==> src/rtl/btn_step_debounce_pkg.sv <==
// Shared definitions for the step-button conditioner: the 2-bit FSM state
// encoding, the board-clock default debounce length and a small helper.
package btn_step_debounce_pkg;

  // Debounce FSM states (2-bit encoding, reused by other IO blocks)
  typedef enum logic [1:0] {
    ST_IDLE       = 2'd0,
    ST_PRESS_WAIT = 2'd1,
    ST_PRESSED    = 2'd2,
    ST_REL_WAIT   = 2'd3
  } btn_state_e;

  // 10 ms at the 100 MHz board clock
  localparam int unsigned DEFAULT_DEBOUNCE_CYCLES = 32'd1000000;

  // Larger of two unsigned values, used to size shared counters
  function automatic int unsigned max_u(input int unsigned a, input int unsigned b);
    if (a > b) begin
      return a;
    end else begin
      return b;
    end
  endfunction

endpackage

==> src/rtl/btn_step_debounce_if.sv <==
// Button pad and conditioned-button signals between the pad, the
// conditioner (slave) and its consumer, the PDU step input (master).
interface btn_step_debounce_if;
  logic       btn_raw;
  logic       btn_level;
  logic       btn_pulse;
  logic       btn_rel_pulse;
  logic [7:0] press_cnt;

  modport slave (
    input  btn_raw,
    output btn_level,
    output btn_pulse,
    output btn_rel_pulse,
    output press_cnt
  );

  modport master (
    output btn_raw,
    input  btn_level,
    input  btn_pulse,
    input  btn_rel_pulse,
    input  press_cnt
  );
endinterface

==> src/rtl/btn_step_debounce_sync_ff.sv <==
// sync_ff: N-stage synchroniser for a single asynchronous input, with
// synchronous active-high reset clearing every stage.
module sync_ff #(
  parameter int unsigned STAGES = 32'd2
) (
  input  logic clk,
  input  logic rst,
  input  logic d,
  output logic q
);

  logic [STAGES-1:0] sync_r;

  // Shift the asynchronous input through the synchroniser chain
  always_ff @(posedge clk) begin
    if (rst) begin
      sync_r <= {STAGES{1'b0}};
    end else begin
      sync_r <= {sync_r[STAGES-2:0], d};
    end
  end

  assign q = sync_r[STAGES-1];

endmodule

==> src/rtl/btn_step_debounce.sv <==
// btn_step_debounce: synchronises and debounces the single-step push button
// and produces a clean level plus one-cycle press and release strobes.
// Optional feature macro: BTN_AUTO_REPEAT_EN (auto-repeat press pulses
// while the button is held).
module btn_step_debounce
  import btn_step_debounce_pkg::*;
#(
  parameter int unsigned SYNC_STAGES     = 32'd2,
  parameter int unsigned DEBOUNCE_CYCLES = DEFAULT_DEBOUNCE_CYCLES,
  parameter int unsigned HOLD_CYCLES     = 32'd50000000,
  parameter int unsigned REPEAT_CYCLES   = 32'd10000000
) (
  input  logic                clk,
  input  logic                rst,
  btn_step_debounce_if.slave  btn
);

  if (SYNC_STAGES < 32'd2 || DEBOUNCE_CYCLES < 32'd2 ||
      HOLD_CYCLES < 32'd1 || REPEAT_CYCLES < 32'd1) begin : g_param_check
    $error("btn_step_debounce: illegal parameter value");
  end

  // cnt is cleared on every state entry, so it never needs to exceed LAST
  localparam int unsigned    CNT_W    = $clog2(DEBOUNCE_CYCLES);
  localparam logic [CNT_W-1:0] CNT_LAST = CNT_W'(DEBOUNCE_CYCLES - 32'd1);
  localparam logic [CNT_W-1:0] CNT_ONE  = CNT_W'(32'd1);

  logic             btn_sync_s;
  btn_state_e       state_r, state_s;
  logic [CNT_W-1:0] cnt_r, cnt_s;
  logic             level_r, level_s;
  logic             pulse_r, pulse_s;
  logic             rel_r, rel_s;
  logic [7:0]       press_cnt_r, press_cnt_s;

`ifdef BTN_AUTO_REPEAT_EN
  // One counter serves both the initial hold and the repeat period
  localparam int unsigned HOLD_W = $clog2(max_u(HOLD_CYCLES, REPEAT_CYCLES) + 32'd1);
  localparam logic [HOLD_W-1:0] HOLD_LAST = HOLD_W'(HOLD_CYCLES - 32'd1);
  localparam logic [HOLD_W-1:0] REP_LAST  = HOLD_W'(REPEAT_CYCLES - 32'd1);
  localparam logic [HOLD_W-1:0] HOLD_ONE  = HOLD_W'(32'd1);

  logic [HOLD_W-1:0] hold_r, hold_s;
  logic              rep_r, rep_s;   // first repeat already issued
`endif

  sync_ff #(.STAGES(SYNC_STAGES)) u_sync (
    .clk (clk),
    .rst (rst),
    .d   (btn.btn_raw),
    .q   (btn_sync_s)
  );

  // State, counters and registered outputs
  always_ff @(posedge clk) begin
    if (rst) begin
      state_r     <= ST_IDLE;
      cnt_r       <= {CNT_W{1'b0}};
      level_r     <= 1'b0;
      pulse_r     <= 1'b0;
      rel_r       <= 1'b0;
      press_cnt_r <= 8'd0;
`ifdef BTN_AUTO_REPEAT_EN
      hold_r      <= {HOLD_W{1'b0}};
      rep_r       <= 1'b0;
`endif
    end else begin
      state_r     <= state_s;
      cnt_r       <= cnt_s;
      level_r     <= level_s;
      pulse_r     <= pulse_s;
      rel_r       <= rel_s;
      press_cnt_r <= press_cnt_s;
`ifdef BTN_AUTO_REPEAT_EN
      hold_r      <= hold_s;
      rep_r       <= rep_s;
`endif
    end
  end

  // Next-state logic: debounce in both directions, strobes last one cycle
  always_comb begin
    state_s     = state_r;
    cnt_s       = cnt_r;
    level_s     = level_r;
    pulse_s     = 1'b0;
    rel_s       = 1'b0;
    press_cnt_s = press_cnt_r;
`ifdef BTN_AUTO_REPEAT_EN
    hold_s      = hold_r;
    rep_s       = rep_r;
`endif
    case (state_r)
      ST_IDLE: begin
        if (btn_sync_s) begin
          state_s = ST_PRESS_WAIT;
          cnt_s   = {CNT_W{1'b0}};
        end else begin
          state_s = ST_IDLE;
        end
      end
      ST_PRESS_WAIT: begin
        if (!btn_sync_s) begin
          state_s = ST_IDLE;
        end else if (cnt_r == CNT_LAST) begin
          state_s     = ST_PRESSED;
          level_s     = 1'b1;
          pulse_s     = 1'b1;
          press_cnt_s = press_cnt_r + 8'd1;
`ifdef BTN_AUTO_REPEAT_EN
          hold_s      = {HOLD_W{1'b0}};
          rep_s       = 1'b0;
`endif
        end else begin
          cnt_s = cnt_r + CNT_ONE;
        end
      end
      ST_PRESSED: begin
        if (!btn_sync_s) begin
          state_s = ST_REL_WAIT;
          cnt_s   = {CNT_W{1'b0}};
`ifdef BTN_AUTO_REPEAT_EN
          hold_s  = {HOLD_W{1'b0}};
          rep_s   = 1'b0;
`endif
        end else begin
`ifdef BTN_AUTO_REPEAT_EN
          if ((!rep_r && hold_r == HOLD_LAST) || (rep_r && hold_r == REP_LAST)) begin
            pulse_s     = 1'b1;
            press_cnt_s = press_cnt_r + 8'd1;
            hold_s      = {HOLD_W{1'b0}};
            rep_s       = 1'b1;
          end else begin
            hold_s = hold_r + HOLD_ONE;
          end
`else
          state_s = ST_PRESSED;
`endif
        end
      end
      ST_REL_WAIT: begin
        if (btn_sync_s) begin
          // Release bounce: back to pressed without a new strobe
          state_s = ST_PRESSED;
`ifdef BTN_AUTO_REPEAT_EN
          hold_s  = {HOLD_W{1'b0}};
          rep_s   = 1'b0;
`endif
        end else if (cnt_r == CNT_LAST) begin
          state_s = ST_IDLE;
          level_s = 1'b0;
          rel_s   = 1'b1;
        end else begin
          cnt_s = cnt_r + CNT_ONE;
        end
      end
      default: begin
        state_s = ST_IDLE;
        cnt_s   = {CNT_W{1'b0}};
        level_s = 1'b0;
      end
    endcase
  end

  assign btn.btn_level     = level_r;
  assign btn.btn_pulse     = pulse_r;
  assign btn.btn_rel_pulse = rel_r;
  assign btn.press_cnt     = press_cnt_r;

endmodule

==> src/flat_wrapper.sv <==
// flat-port wrapper written by rule: the top's interface ports become plain ports
module btn_step_debounce_flat import btn_step_debounce_pkg::*;
#(
  parameter int unsigned SYNC_STAGES     = 32'd2,
  parameter int unsigned DEBOUNCE_CYCLES = DEFAULT_DEBOUNCE_CYCLES,
  parameter int unsigned HOLD_CYCLES     = 32'd50000000,
  parameter int unsigned REPEAT_CYCLES   = 32'd10000000
)
  (clk, rst, btn_btn_raw, btn_btn_level, btn_btn_pulse, btn_btn_rel_pulse, btn_press_cnt);
  btn_step_debounce_if btn_i ();
  input  logic clk;
  input  logic rst;
  input wire logic [$bits(btn_i.btn_raw)-1:0] btn_btn_raw;
  output wire logic [$bits(btn_i.btn_level)-1:0] btn_btn_level;
  output wire logic [$bits(btn_i.btn_pulse)-1:0] btn_btn_pulse;
  output wire logic [$bits(btn_i.btn_rel_pulse)-1:0] btn_btn_rel_pulse;
  output wire logic [$bits(btn_i.press_cnt)-1:0] btn_press_cnt;
  assign btn_i.btn_raw = btn_btn_raw;
  assign btn_btn_level = btn_i.btn_level;
  assign btn_btn_pulse = btn_i.btn_pulse;
  assign btn_btn_rel_pulse = btn_i.btn_rel_pulse;
  assign btn_press_cnt = btn_i.press_cnt;
  btn_step_debounce #(.SYNC_STAGES(SYNC_STAGES), .DEBOUNCE_CYCLES(DEBOUNCE_CYCLES), .HOLD_CYCLES(HOLD_CYCLES), .REPEAT_CYCLES(REPEAT_CYCLES)) u_core (.clk(clk), .rst(rst), .btn(btn_i));
endmodule
==> config.mk <==
export PLATFORM = asap7
export DESIGN_NAME = btn_step_debounce_flat
export DESIGN_NICKNAME = d
export VERILOG_FILES = /design/src/rtl/btn_step_debounce_pkg.sv /design/src/rtl/btn_step_debounce_if.sv /design/src/rtl/btn_step_debounce_sync_ff.sv /design/src/rtl/btn_step_debounce.sv /design/src/flat_wrapper.sv
export SDC_FILE = /design/constraint.sdc
export NUM_CORES = 1
export LEC_CHECK = 0
export CORE_MARGIN = 1
export CORE_UTILIZATION = 55
export CORNER = TC
export DETAILED_ROUTE_END_ITERATION = 7
export DONT_BUFFER_PORTS = 1
export MAX_ROUTING_LAYER = M5
export PLACE_DENSITY = 0.73
export RECOVER_POWER = 100
export SLEW_MARGIN = 5
export SYNTH_ARGS = -nofsm -noshare
export SYNTH_HDL_FRONTEND = slang
export SYNTH_SLANG_ARGS = --single-unit
==> constraint.sdc <==
# times in ps, capacitances in fF
create_clock -name clk -period 400 [get_ports clk]
set_clock_uncertainty 15 [all_clocks]
set_input_delay 20 -clock clk [delete_from_list [all_inputs] [get_ports clk]]
set_output_delay 20 -clock clk [all_outputs]
set_load 1 [all_outputs]
==> results.json, run 1 <==
{
  "cts_buffers": 5,
  "slew_headroom": 0.6262,
  "min_period_ps": 371.5,
  "netlist_area_um2": 26.48,
  "critPathRequiredTime_ps": 436,
  "status": "completed",
  "irDropWorstVdd_v": 0.001425,
  "r2r_end": "u_core.cnt_r[14]$_SDFFE_PP0P_",
  "fill_cells": 251,
  "setup_slack_ps": 28.52,
  "layout_common_cells": "35 x DFFHQNx1, 26 x INVx1, 18 x BUFx2",
  "rsz0062_at_grt": "false",
  "hold_path.startpoint": "rst",
  "hold_path_class": "in2reg",
  "coreArea_um2": 46.66,
  "cap_violations": 0,
  "hold_violations": 0,
  "synth_nets": 209,
  "port_buffers": 0,
  "viasPerCell": 7.067,
  "grt_pass1_vias": 1806,
  "maxSlewViolCount": 0,
  "insertedDiodeCount": 0,
  "detail_route.drc_violations": 0,
  "hold-path-endpoint": "u_core.btn.btn_level$_SDFFE_PP0P_",
  "ant_nets": 0,
  "crit_arrival_ps": 407,
  "insertion_delay_ps": 53,
  "drt_iter0_drc": 64,
  "setup_violations": 0,
  "setup_total_negative_slack_ps": 0,
  "rows": 25,
  "placed_cells": 254,
  "startpoint_type": "flop",
  "gp_congestion": 0.5599,
  "cp-end-kind": "flop",
  "final_cells": 269,
  "die_w_um": 8.938,
  "drtPass1Iterations": 2,
  "routed_wl_um": 472,
  "die_h_um": 8.938,
  "cts_max_level": 2,
  "layout_commonest_cell": "DFFHQNx1",
  "reg2reg_depth": 7,
  "power.leakage_nw": 25.33,
  "synthArstFlopShare": 0,
  "crit_fanout": 10,
  "grt_start_max_net_pins": 27,
  "fin_nets": 221,
  "placement.cell_area_um2": 27.67,
  "avgSynthCellArea_um2": 0.1285,
  "p_per_area_nw_per_um2": 5982,
  "path_class": "reg2reg",
  "clkTransAtPathRegs_ps": 33,
  "initial_core_util": 0.5675,
  "syn_to_final_growth_pct": 8.867,
  "ff2ff_setup_slack_ps": 29,
  "grt_pass1_wl_um": 794,
  "hold_path_depth": 3,
  "clockBufferDepth": 2,
  "wl_per_cell_um": 1.755,
  "io_pins": 14,
  "cts-root-buf": "BUFx2",
  "dp_hpwl_um": 332.2,
  "crit-reg2reg-launch": "u_core.cnt_r[1]$_SDFFE_PP0P_",
  "synth_ff_type": "DFFHQNx1",
  "final_area_um2": 28.82,
  "cts_sinks": 35,
  "synth_seq_cells": 35,
  "grt_remaining_overflow": 0,
  "via_count": 1901,
  "fmax_mhz": 2692,
  "ys_types": 34,
  "grt_usage": 0.1031,
  "tightest_slew_ps": 119.6,
  "die_area_um2": 79.89,
  "ys_seq_area_frac": 0.3855,
  "synthCells": 206,
  "fin_crit_sh": 0.9287,
  "pre_cts_slack_ps": 35.64,
  "yosysWarnings": 1,
  "drive_gt1_frac": 0.2740,
  "cts_tree": "built"
}
## registers in the layout, summed over array words and instances (netlist names)
signal / cells
u_core.cnt_r: 20
u_core.btn.press_cnt: 8
u_core.state_r: 2
u_core.u_sync.sync_r: 2
u_core.btn.btn_level: 1
u_core.btn.btn_pulse: 1
u_core.btn.btn_rel_pulse: 1
## synthesized netlist by cell type, types with 6 or more instances
library cell | n | area (um^2)
OR3x1 | 12 | 1.050
NAND2x1 | 6 | 0.5249
OA211x2 | 6 | 0.6998
OR4x1 | 8 | 0.8165
AND3x1 | 11 | 0.9623
DFFHQNx1 | 35 | 10.21
INVx1 | 26 | 1.137
NOR2x1 | 14 | 1.225
AO21x1 | 9 | 0.7873
AND2x2 | 9 | 0.7873
OA21x2 | 9 | 0.9185
OAI21x1 | 15 | 1.750
## worst max-delay path by stage
stage | to | depth (start not counted) | slack (ps) | start
4_1_cts | u_core.cnt_r[16]$_SDFFE_PP0P_ | 7 | 35 | u_core.cnt_r[1]$_SDFFE_PP0P_
5_1_grt | u_core.cnt_r[14]$_SDFFE_PP0P_ | 7 | 22 | u_core.cnt_r[1]$_SDFFE_PP0P_
6_report | u_core.cnt_r[14]$_SDFFE_PP0P_ | 7 | 29 | u_core.cnt_r[1]$_SDFFE_PP0P_
3_5_place_dp | u_core.btn.press_cnt[7]$_SDFFE_PP0P_ | 6 | 36 | u_core.cnt_r[1]$_SDFFE_PP0P_
3_3_place_gp | u_core.cnt_r[16]$_SDFFE_PP0P_ | 7 | 41 | u_core.cnt_r[1]$_SDFFE_PP0P_
2_1_floorplan | u_core.btn.press_cnt[7]$_SDFFE_PP0P_ | 8 | 20 | u_core.cnt_r[0]$_SDFFE_PP0P_
## where the power goes
part	switching, W	total (W)	internal [W]
Combinational	0.00000468	0.00000750	0.00000281
Clock	0.0000336	0.0000616	0.0000280
Sequential	0.000000366	0.000103	0.000103
## layout make-up
cell class | count | area [um^2] | area share
Inverter | 26 | 1.137 | 0.03945
Multi-Input combinational cell | 138 | 14.42 | 0.5003
Clock buffer | 8 | 0.7144 | 0.02478
Tap cell | 50 | 1.458 | 0.05058
Timing Repair Buffer | 12 | 0.8894 | 0.03085
Sequential cell | 35 | 10.21 | 0.3541
## what timing repair did
action | in CTS | in global routing
hold buffers | 6 | 1
gates resized for setup | 0 | 0
setup buffers | 0 | 0
hold endpoints to repair | 18 | 1
## per-stage QoR
stage | util | hold WS (ps) | total power, W
after global routing | 0.6178 | 1.221 | 0.0001763
after CTS | 0.6178 | 0.9456 | 0.0001728
after detailed placement | 0.5931 | 2.885 | 0.0001136
final | 0.6178 | 1.338 | 0.0001724
after floorplan | - | 11.05 | 0.0001139
after global placement | 0.5931 | 2.574 | 0.0001135
## routing by layer
layer / share of wire / global-route usage / routed length (um) / vias to the layer above
M1: - / - / - / 756
M2: 0.38 / 0.1712 / 178 / 1042
M3: 0.52 / 0.1631 / 245 / 91
M4: 0.078 / 0.02623 / 37 / 12
M5: 0.021 / 0.02363 / 10 / 0
M6: 0 / - / 0 / 0
M7: 0 / - / 0 / -
## worst max-delay path, cell delays in order, from the launching register on
cell      delay, ps
DFFHQNx1         71
OR4x2            51
OR3x1            45
OR3x1            46
BUFx2            34
OAI21x1          52
OR5x1            43
AOI21x1          10
## cell families after synthesis
family | Yosys count | share of synthesized area
flops | 35 | 0.3855
compound gates | 57 | 0.2483
simple gates | 79 | 0.2847
buf+inv | 33 | 0.06938
xor+xnor | 2 | 0.01211
Power figures use the tool's default switching activity.
==> run 2, diff against run 1 <==
--- a/config.mk
+++ b/config.mk
@@ -8,6 +8,7 @@
 export CORE_MARGIN = 1
 export CORE_UTILIZATION = 55
 export CORNER = TC
+export CTS_BUF_LIST = BUFx16f_ASAP7_75t_R
 export DETAILED_ROUTE_END_ITERATION = 7
 export DONT_BUFFER_PORTS = 1
 export MAX_ROUTING_LAYER = M5
==> run 2 against run 1 <==
Hold slack worse by 0.67 ps. Sequential cell count stayed put. Non-clock buffer count is 4 lower. Sequential share of layout area is 0.89 points lower. Register-to-register slack hardly changed. Wire length is 0.42% higher. Via count is 1.9% lower. Largest power group is now the clock network. Combinational power is 8.5% lower. Fmax is 0.28% higher. Critical path depth stayed put.
==> results.json, run 2 (synthesis results as in run 1) <==
{
  "dp_hpwl_um": 332.2,
  "cts-root-buf": "BUFx16f",
  "hold_path_class": "in2reg",
  "hold_path_depth": 2,
  "fin_crit_sh": 0.9261,
  "pre_cts_slack_ps": 35.64,
  "largest_register": "u_core.cnt_r",
  "cts_sinks": 35,
  "clkTransAtPathRegs_ps": 11,
  "via_count": 1865,
  "drtPass1Iterations": 3,
  "status": "completed",
  "cts_tree": "built",
  "drive_gt1_frac": 0.2512,
  "rsz0062_at_grt": "false",
  "grt_remaining_overflow": 0,
  "wl_per_cell_um": 1.789,
  "io_pins": 14,
  "drt_iter0_drc": 41,
  "crit_fanout": 6,
  "hold-path-endpoint": "u_core.cnt_r[12]$_SDFFE_PP0P_",
  "coreArea_um2": 46.66,
  "rows": 25,
  "critPathRequiredTime_ps": 420,
  "critPathLaunch": "u_core.cnt_r[1]$_SDFFE_PP0P_",
  "clockBufferDepth": 2,
  "detail_route.drc_violations": 0,
  "die_h_um": 8.938,
  "irDropWorstVdd_v": 0.002822,
  "p_per_area_nw_per_um2": 8224,
  "maxSlewViolCount": 0,
  "routed_wl_um": 474,
  "cts_buffers": 5,
  "tightest_slew_ps": 119.3,
  "setup_slack_ps": 29.55,
  "largest_register_ffs": 20,
  "placed_cells": 254,
  "r2r_end": "u_core.cnt_r[16]$_SDFFE_PP0P_",
  "hold_violations": 0,
  "path_class": "reg2reg",
  "fin_nets": 217,
  "post_cts_resized": 0,
  "viasPerCell": 7.038,
  "crit_arrival_ps": 390,
  "cap_violations": 0,
  "ant_nets": 0,
  "layout_commonest_cell": "DFFHQNx1",
  "grt_start_max_net_pins": 27,
  "power.leakage_nw": 26.87,
  "postCtsSetupBuffers": 0,
  "grt_pass1_vias": 1813,
  "hold_buffers": 3,
  "insertion_delay_ps": 40,
  "startpoint_type": "flop",
  "grt_usage": 0.1054,
  "crit-reg2reg-launch": "u_core.cnt_r[1]$_SDFFE_PP0P_",
  "reg2reg_depth": 7,
  "grt_pass1_wl_um": 805,
  "hold_path.startpoint": "rst",
  "layout_common_cells": "35 x DFFHQNx1, 28 x INVx1, 15 x OAI21x1",
  "setup_total_negative_slack_ps": 0,
  "ff2ff_setup_slack_ps": 30,
  "final_cells": 265,
  "die_w_um": 8.938,
  "die_area_um2": 79.89,
  "port_buffers": 0,
  "gp_congestion": 0.5599,
  "power.total_w": 0.0002432,
  "setup_violations": 0,
  "fill_cells": 242,
  "min_period_ps": 370.5,
  "fmax_mhz": 2699,
  "cp-end-kind": "flop",
  "insertedDiodeCount": 0,
  "initial_core_util": 0.5675,
  "syn_to_final_growth_pct": 11.68,
  "slew_headroom": 0.6271,
  "cts_max_level": 2
}
==> run 2: changes by cell type in the layout (fill, tap and decap cells not counted) <==
cell / delta
BUFx2: -11
BUFx16f: +5
INVx1: +2
BUFx10: -1
INVx2: +1
==> run 2: critical path: stages, from the launching register on <==
cell	delay (ps)
DFFHQNx1	65
OR4x2	51
BUFx2	29
OR4x2	53
OR4x1	54
OR3x1	37
OA211x2	39
AO21x1	23
==> run 2: layer usage <==
layer  share of wire  track usage  wire length [um]
M2              0.37       0.1702               175
M3              0.52       0.1692               247
M4             0.082      0.02676                39
M5             0.023      0.02637                11
M6                 0            -                 0
M7                 0            -                 0
==> run 2: worst max path at each step <==
| stage | end |
|---|---|
| final | u_core.cnt_r[16]$_SDFFE_PP0P_ |
| after global routing | u_core.cnt_r[14]$_SDFFE_PP0P_ |
| after CTS | u_core.cnt_r[16]$_SDFFE_PP0P_ |
| after detailed placement | u_core.btn.press_cnt[7]$_SDFFE_PP0P_ |
| after global placement | u_core.cnt_r[16]$_SDFFE_PP0P_ |
| after floorplan | u_core.btn.press_cnt[7]$_SDFFE_PP0P_ |
==> run 2: cell type report <==
type | instances | area (um^2) | area share
clock buffers | 5 | 1.604 | 0.05424
clock inverters | 3 | 0.1458 | 0.004931
inverters | 26 | 1.137 | 0.03846
multi-input cells | 138 | 14.42 | 0.4877
flip-flops and latches | 35 | 10.21 | 0.3452
well taps | 50 | 1.458 | 0.04931
repair buffers | 8 | 0.5978 | 0.02022
==> run 2: where the power goes <==
| group | internal [W] | switching (W) | total, W | leakage, nW |
|---|---|---|---|---|
| Clock | 0.0000876 | 0.0000430 | 0.000131 | 2.66 |
| Sequential | 0.000105 | 0.000000367 | 0.000106 | 7.67 |
| Combinational | 0.00000244 | 0.00000440 | 0.00000686 | 16.5 |
==> run 2: stage by stage <==
stage	cell area, um^2	util	hold slack, ps
final	29.57	0.6338	0.6672
after global routing	29.57	0.6338	2.214
after CTS	29.64	0.6353	1.378
after detailed placement	27.67	0.5931	2.885
after global placement	27.67	0.5931	2.574
after floorplan	26.48	-	11.05
